`src/rtl/alu181_chk_pkg.sv`:
```
// Shared types and the 74S181 golden function model for the sweep checker.
// The model follows the active-high datasheet function table.
package alu181_chk_pkg;

    typedef enum logic [2:0] {
        IDLE,
        DRIVE,
        SETTLE,
        CHECK,
        DONE
    } state_t;

    localparam int VEC_W = 14;
    localparam logic [VEC_W-1:0] LAST_VEC = 14'h3FFF;

    typedef struct packed {
        logic [3:0] f;
        logic       x;
        logic       y;
        logic       cout_n;
        logic       aeb;
    } alu_resp_t;

    function automatic alu_resp_t alu181_golden(
        input logic [3:0] s,
        input logic       m,
        input logic       cin_n,
        input logic [3:0] a,
        input logic [3:0] b
    );
        logic [3:0] p;
        logic [3:0] g;
        logic [3:0] h;
        logic [4:0] c;
        alu_resp_t  r;
        // The slice adds p + g + carry; g is always a subset of p.
        p = a | (b & {4{s[0]}}) | (~b & {4{s[1]}});
        g = (a & ~b & {4{s[2]}}) | (a & b & {4{s[3]}});
        h = p & ~g;
        c[0] = ~cin_n;
        for (int i = 0; i < 4; i++) begin
            c[i+1] = g[i] | (p[i] & c[i]);
        end
        r.f = m ? ~h : (h ^ c[3:0]);
        r.x = ~(&p);
        r.y = ~(g[3] | (p[3] & g[2]) | (p[3] & p[2] & g[1])
              | (p[3] & p[2] & p[1] & g[0]));
        r.cout_n = ~c[4];
        r.aeb = &r.f;
        return r;
    endfunction

endpackage

```
`src/rtl/alu181_golden_ref.sv`:
```
// Combinational 74S181 reference built on the package golden function.
// Usable on its own as a drop-in behavioural slice.
module alu181_golden_ref
    import alu181_chk_pkg::*;
(
    input  logic [3:0] s,
    input  logic       m,
    input  logic       cin_n,
    input  logic [3:0] a,
    input  logic [3:0] b,
    output logic [3:0] f,
    output logic       x,
    output logic       y,
    output logic       cout_n,
    output logic       aeb
);

    alu_resp_t r;

    assign r = alu181_golden(s, m, cin_n, a, b);
    assign {f, x, y, cout_n, aeb} = r;

endmodule

```
`config.mk`:
```
export PLATFORM = asap7
export DESIGN_NAME = alu181_golden_ref
export DESIGN_NICKNAME = d
export VERILOG_FILES = /design/src/rtl/alu181_chk_pkg.sv /design/src/rtl/alu181_golden_ref.sv
export SDC_FILE = /design/constraint.sdc
export NUM_CORES = 1
export LEC_CHECK = 0
export BUFFER_PORTS_ARGS = -buffer_cell BUFx2_ASAP7_75t_R
export CAP_MARGIN = 10
export CORE_MARGIN = 1.5
export CORE_UTILIZATION = 35
export CORNER = BC
export DETAILED_ROUTE_END_ITERATION = 16
export SLEW_MARGIN = 20
export SYNTH_ARGS = -nofsm -noshare
export SYNTH_HDL_FRONTEND = slang
export SYNTH_SLANG_ARGS = --single-unit
```
`constraint.sdc`:
```
# times in ps, capacitances in fF
create_clock -name vclk -period 150
set_input_delay 0 -clock vclk [all_inputs]
set_output_delay 0 -clock vclk [all_outputs]
set_load 0.5 [all_outputs]
```
**After elaboration in Yosys (flattened, before gate mapping)**

Cells that the tools add are included.

- Mux-type cells: 1
- Bitwise gates (word level): 34
- Reduce and logical (&&, ||, !) cells: 2

Operators with widths:

| cell | count |
|---|---|
| 4-bit AND | 7 |
| 4-bit inverter | 3 |
| 4-bit bitwise OR | 3 |
| 1-bit AND | 9 |
| 4-bit AND reduction | 2 |
| 1-bit bitwise OR | 7 |
| 4-bit 2-to-1 mux | 1 |
| 1-bit inverter | 4 |
| 4-bit bitwise XOR | 1 |

- Bits in registers: 0
- Output and inout bits: 8
- Logic and storage cells: 37

**Depth between registers and ports, before layout**

Gate-level depths: netlist of the first run.

- Word-level depth: 12
- Mapped depth: 7

**Worst setup path after synthesis of the first run**

No wires, ideal clock.

- Path type: input -> output
- Start point: input a[0]
- End point: output aeb
- Arrival: 127.0 ps
- Setup slack: 23.0 ps
- Stages: 6
- Path through: BUFx3 > AO211x2 > AO222x2 > AO221x1 > XNOR2x1 > AND4x2

- Longest elaborated chain between the ends: 11
- Elaborated cells on any way between the ends: 19
- Classes of those cells: mux: 1; bitwise: 17; reduce/logical: 1

Ends and longest elaborated chain:

| item | RTL line | source |
|---|---|---|
| start, declared | alu181_golden_ref.sv:9 | `input logic [3:0] a,` |
| 4-bit AND or 4-bit bitwise OR (tied branches) (2 in series) | alu181_chk_pkg.sv:38, alu181_chk_pkg.sv:37 |  |
| 4-bit bitwise OR or 1-bit AND (tied branches) | alu181_chk_pkg.sv:38, alu181_chk_pkg.sv:42 |  |
| 1-bit bitwise OR (*) | alu181_chk_pkg.sv:42 | `c[i+1] = g[i] \| (p[i] & c[i]);` |
| 1-bit AND (*) | alu181_chk_pkg.sv:42 |  |
| 1-bit bitwise OR (*) | alu181_chk_pkg.sv:42 |  |
| 1-bit AND (*) | alu181_chk_pkg.sv:42 |  |
| 1-bit bitwise OR (*) | alu181_chk_pkg.sv:42 |  |
| 4-bit bitwise XOR (*) | alu181_chk_pkg.sv:44 | `r.f = m ? ~h : (h ^ c[3:0]);` |
| 4-bit 2-to-1 mux (*) | alu181_chk_pkg.sv:44 |  |
| via f[3] | alu181_golden_ref.sv:11 | `output logic [3:0] f,` |
| 4-bit AND reduction (*) | alu181_chk_pkg.sv:49 | `r.aeb = &r.f;` |
| end, declared | alu181_golden_ref.sv:15 | `output logic aeb` |

Mark *: on every way through the listed nets, which the timed path passes. The rest lies on a longest branch.

**Worst setup path after layout of the first run**

- Start point: input b[0]
- End point: output aeb

- Longest elaborated chain between the ends: 12
- Elaborated cells on any way between the ends: 22
- Classes of those cells: mux: 1; bitwise: 20; reduce/logical: 1

Ends and longest elaborated chain:

| item | RTL line | source |
|---|---|---|
| start, declared | alu181_golden_ref.sv:10 | `input logic [3:0] b,` |
| 4-bit AND or 4-bit inverter (tied branches) | alu181_chk_pkg.sv:37, alu181_chk_pkg.sv:38 |  |
| 4-bit bitwise OR (tied with other cells) | alu181_chk_pkg.sv:37 | `p = a \| (b & {4{s[0]}}) \| (~b & {4{s[1]}});` |
| 4-bit bitwise OR or 4-bit AND (tied branches) | alu181_chk_pkg.sv:37, alu181_chk_pkg.sv:38 |  |
| 1-bit AND or 4-bit bitwise OR (tied branches) | alu181_chk_pkg.sv:42, alu181_chk_pkg.sv:38 |  |
| 1-bit bitwise OR | alu181_chk_pkg.sv:42 |  |
| 1-bit AND | alu181_chk_pkg.sv:42 |  |
| 1-bit bitwise OR | alu181_chk_pkg.sv:42 |  |
| 1-bit AND | alu181_chk_pkg.sv:42 |  |
| 1-bit bitwise OR | alu181_chk_pkg.sv:42 |  |
| 4-bit bitwise XOR | alu181_chk_pkg.sv:44 |  |
| 4-bit 2-to-1 mux (*) | alu181_chk_pkg.sv:44 |  |
| 4-bit AND reduction (*) | alu181_chk_pkg.sv:49 |  |

Every way passes the cells marked *; elsewhere a longest branch is shown, timed or not.

==> results of run 1 <==
[metrics by stage]
| step | worst slack [ps] | hold slack (ps) |
|---|---|---|
| 4_1_cts | 0.781 | 43.6 |
| 6_report | 0.766 | 43.3 |
| 2_1_floorplan | 23.0 | 16.3 |
| 3_5_place_dp | -6.93 | 43.6 |
| 5_1_grt | -3.10 | 45.2 |
| 3_3_place_gp | -5.55 | 43.3 |
[path summary, 6_finish.rpt]
| kind | from | end | slack (ps) | depth (start not counted) |
|---|---|---|---|---|
| hold / removal | a[3] | y | 43 | 4 |
| setup / recovery | b[0] | aeb | 0.8 | 8 |
[critical path, cell delays in order]
cell,delay [ps]
BUFx12f,10
AND2x4,13
AO21x2,20
AO222x2,31
AO221x1,25
XNOR2x1,12
AND4x2,26
BUFx3,12
[power by group through the flow]
stage | Combinational, µW | Clock [µW] | Sequential (µW)
final | 109 | 0 | 0
after global routing | 114 | 0 | 0
after CTS | 105 | 0 | 0
after detailed placement | 101 | 0 | 0
after global placement | 101 | 0 | 0
after floorplan | 59.5 | 0 | 0
[cell type report]
class,count,area share
multi-input combinational,48,0.547
timing repair buffer,35,0.325
tap,28,0.0831
inverter,10,0.0445
[repair_timing]
action	in CTS	in global routing
gates resized for setup	13	2
endpoints found under the hold margin	0	0
pin swaps	7	5
setup endpoints to repair	1	1
setup buffers	0	1
[metal layers]
metal,vias to the layer above,routed length [µm]
M5,0,7
M1,273,-
M2,317,56
M4,7,14
M3,26,65
M6,0,0
M7,-,0
[cells in the final DEF, fill, tap and decap left out]
cell | synthesis | layout
AND2x2 | 5 | 3
AND2x4 | 1 | 3
AND4x2 | 1 | 1
AO211x2 | 1 | 1
AO21x1 | 8 | 8
AO21x2 | 1 | 1
AO221x1 | 1 | 1
AO222x2 | 1 | 1
AOI211x1 | 1 | 1
AOI22x1 | 1 | 1
BUFx12f | 0 | 1
BUFx2 | 0 | 17
BUFx3 | 2 | 13
BUFx4f | 0 | 1
BUFx6f | 0 | 3
INVx1 | 10 | 10
NAND2x1 | 12 | 12
NOR2x1 | 1 | 1
OA211x2 | 5 | 5
OA21x2 | 4 | 4
OR4x1 | 1 | 1
XNOR2x1 | 1 | 1
XNOR2x2 | 3 | 3
[kinds of logic (layout without fill, tap and decap cells)]
logic type | count (synthesis) | after routing | synth area share
AND/OR/NAND/NOR | 21 | 21 | 0.330
buffers and inverters | 12 | 45 | 0.104
AO/OA/AOI/OAI | 23 | 23 | 0.454
XOR/XNOR | 4 | 4 | 0.112
==> impl_metrics.ini, run 1 <==
[outcome]
outcome = complete, no violations

[synthesis]
synthCells = 60
synth_top_area_share = 0.179
syn_area_per_cell_um2 = 0.0979
syn-num-nets = 74
yosys-top-cells-area = NAND2x1, AO21x1, OA211x2
yosysWarnings = 1
yosysTopAreaCell = NAND2x1
netlist_area_um2 = 5.88
ys_seq_area_frac = 0
synth_common_cells = NAND2x1, INVx1, AO21x1
yosysUniqueCellTypes = 19
synth.most_common_cell = NAND2x1

[setup_path]
cp-start-kind = input port
cp-end-kind = output pin
critPathRequiredTime_ps = 150
arrival_ps = 149
cp_max_fo = 3
crit_type = input port to output pin

[pwr]
p_int_uw = 68.1
switching_power_uw = 40.7
p_clk_frac = 0
power_leakage_uw = 0.00642
seq_power_share = 0
ir_drop_uv = 2160
power.density_nw_per_um2 = 11100
p_total_uw = 109
p_sw_frac = 0.374
comb_power_share = 1.000

[timing]
relSlewSlack = 0.922
min_period_ps = 149
fmax_ghz = 6.70
worstMarginPinSlew_ps = 25.0
timing.final.crit_share = 0.995
slew_viol_final = 0
rsz0062_at_grt = true
setup_viol = 0
hold_violations = 0
fin_tns_setup_ps = 0

[final_layout]
seq_cells = 0
final_cells = 121
antenna_cells = 0
syn2layout_area_growth_pct = 67.2
regArea_um2 = 0
stdcell_area_um2 = 9.83
drive_above_1_share = 0.613
fin_nets = 109
fill_cells = 100
clock_buffers = 0
multi_input_area_um2 = 5.38
utilization = 0.642

[global_routing]
grtUsagem3 = 0.0699
top_usage_layer = M2
m2_usage = 0.0719
grt_use_m4 = 0.0133
grt_pass1_wl_um = 238
grt_use_total = 0.0339
overflow = 0
grt_start_max_net_pins = 7
grt_pass1_vias = 620

[detailed_routing]
drc_errors = 0
wl_um = 143
antenna_left = 0
first_iter_violations = 14
dr.pass1.iters = 2
wl_per_cell_um = 1.18
via_count = 623
viasPerCell = 5.15

[die]
rows = 14
start_util = 0.384
fp.coreArea_um2 = 15.3
dieArea_um2 = 50.4
die_y_um = 7.10
die_x_um = 7.10
ioPinCount = 22

[min_path]
hp-class = input port to output pin

[place]
dp.cells = 120
dpl.hpwl_um = 133
postPlaceCellArea_um2 = 9.23
place.gp.congestion = 0.495
port_buffers = 22

[clock_tree]
ctsHoldBuffers = 0

[run]
maxCapViolCount = 0
Power figures use the tool's default switching activity.
==> run 2: changes to the inputs <==
- REMOVE_ABC_BUFFERS: unset -> 1
==> impl_metrics.ini, run 2 (synthesized netlist as in run 1, its figures left out) <==
[global_routing]
grt_start_max_net_pins = 7
overflow = 0
grt_pass1_wl_um = 246
m2_usage = 0.0712
grt_use_m4 = 0.0158
grt_pass1_vias = 613
grtUsagem3 = 0.0750
grt_use_total = 0.0354
top_usage_layer = M3

[setup_path]
critPathBufInv = 2
max_stage_delay_ps = 30
startpoint = b[0]
arrival_ps = 149
path_cells = BUFx12f > AND2x4 > AO21x2 > AO222x2 > AO221x1 > XNOR2x1 > AND4x2 > BUFx3
cp-end-kind = output pin
crit_type = input port to output pin
critPathRequiredTime_ps = 150
cpMaxStageDelayCell = AO222x2
critical-path-top-delay-family = compound AO/OA/AOI/OAI gates
cp_max_fo = 4
cp-start-kind = input port

[timing]
hold_violations = 0
timing.final.crit_share = 0.995
slew_viol_final = 0
fin_tns_setup_ps = 0
min_period_ps = 149
setup_viol = 0
rsz0062_at_grt = true
fmax_ghz = 6.70
setup_slack_ps = 0.730
worstMarginPinSlew_ps = 25.0
relSlewSlack = 0.922

[pwr]
p_int_uw = 69.5
comb_power_share = 1.000
seq_power_share = 0
switching_power_uw = 40.9
p_clk_frac = 0
power.density_nw_per_um2 = 10900
ir_drop_uv = 2260
power_leakage_uw = 0.00668
p_sw_frac = 0.371

[final_layout]
clock_buffers = 0
multi_input_area_um2 = 5.38
antenna_cells = 0
drive_above_1_share = 0.621
fill_cells = 100
regArea_um2 = 0
syn2layout_area_growth_pct = 72.2
final_cell_mix = BUFx2, BUFx3, NAND2x1
final_common_cell = BUFx2
seq_cells = 0
fin_nets = 111

[detailed_routing]
wl_per_cell_um = 1.20
wl_um = 147
dr.pass1.iters = 2
drc_errors = 0
antenna_left = 0
via_count = 633
viasPerCell = 5.15
first_iter_violations = 9

[die]
die_x_um = 7.10
ioPinCount = 22
rows = 14
start_util = 0.384
dieArea_um2 = 50.4
fp.coreArea_um2 = 15.3
die_y_um = 7.10

[place]
dpl.hpwl_um = 134
dp_slack_ps = -6.96
place.gp.congestion = 0.507
port_buffers = 22

[run]
maxCapViolCount = 0

[clock_tree]
ctsHoldBuffers = 0

[min_path]
hp-class = input port to output pin
min_from = a[3]

[outcome]
outcome = complete, no violations
==> run 2: cell types whose count changed in the layout (fill, tap and decap cells not counted) <==
| cell | change |
|---|---|
| BUFx6f | -1 |
| BUFx12f | +1 |
| BUFx3 | +2 |
==> run 2: metrics by stage <==
step                      utilization  instance area (µm²)  total power [µW]  std cells  hold WS [ps]
final                           0.661                 10.1               110        123          42.8
after global routing            0.661                 10.1               115        123          45.7
after CTS                       0.642                 9.83               108        122          43.2
after detailed placement        0.603                 9.23               101        120          43.1
after global placement          0.603                 9.23               100        120          43.1
after floorplan                     -                 5.70              56.0         58          16.3
==> run 2: area by class of cell <==
cell class | instances | share of cell area
Inverter | 10 | 0.0432
Multi-Input combinational cell | 48 | 0.532
Tap cell | 28 | 0.0807
Timing Repair Buffer | 37 | 0.344
==> run 2: final timing paths <==
kind / end / slack (ps) / cells after the start
worst max-delay path: aeb / 0.7 / 8
worst min-delay path: y / 43 / 4
==> run 2: power groups by stage <==
stage | logic [µW] | registers [µW] | clock network (µW)
floorplan | 56.0 | 0 | 0
global route | 115 | 0 | 0
CTS | 108 | 0 | 0
detailed placement | 101 | 0 | 0
finish | 110 | 0 | 0
global placement | 100 | 0 | 0
==> run 2: timing repair <==
| item | in CTS | in global routing |
|---|---|---|
| endpoints found under the setup margin | 1 | 1 |
| setup buffers | 2 | 1 |
| gates cloned | 0 | 0 |
| pin swaps | 7 | 5 |
| gates resized for setup | 13 | 3 |
==> run 2: tightest hold or removal path: cells and delay by family <==
| family | cells | cell delay, ps |
|---|---|---|
| AND/OR/NAND/NOR | 1 | 7 |
| AO/OA/AOI/OAI | 1 | 12 |
| buffers and inverters | 2 | 24 |
==> run 2: metal layers <==
metal  wire length, µm  share of wire
M2                  57           0.39
M3                  67           0.46
M4                  14          0.095
M5                   7          0.048
M6                   0              0
M7                   0              0
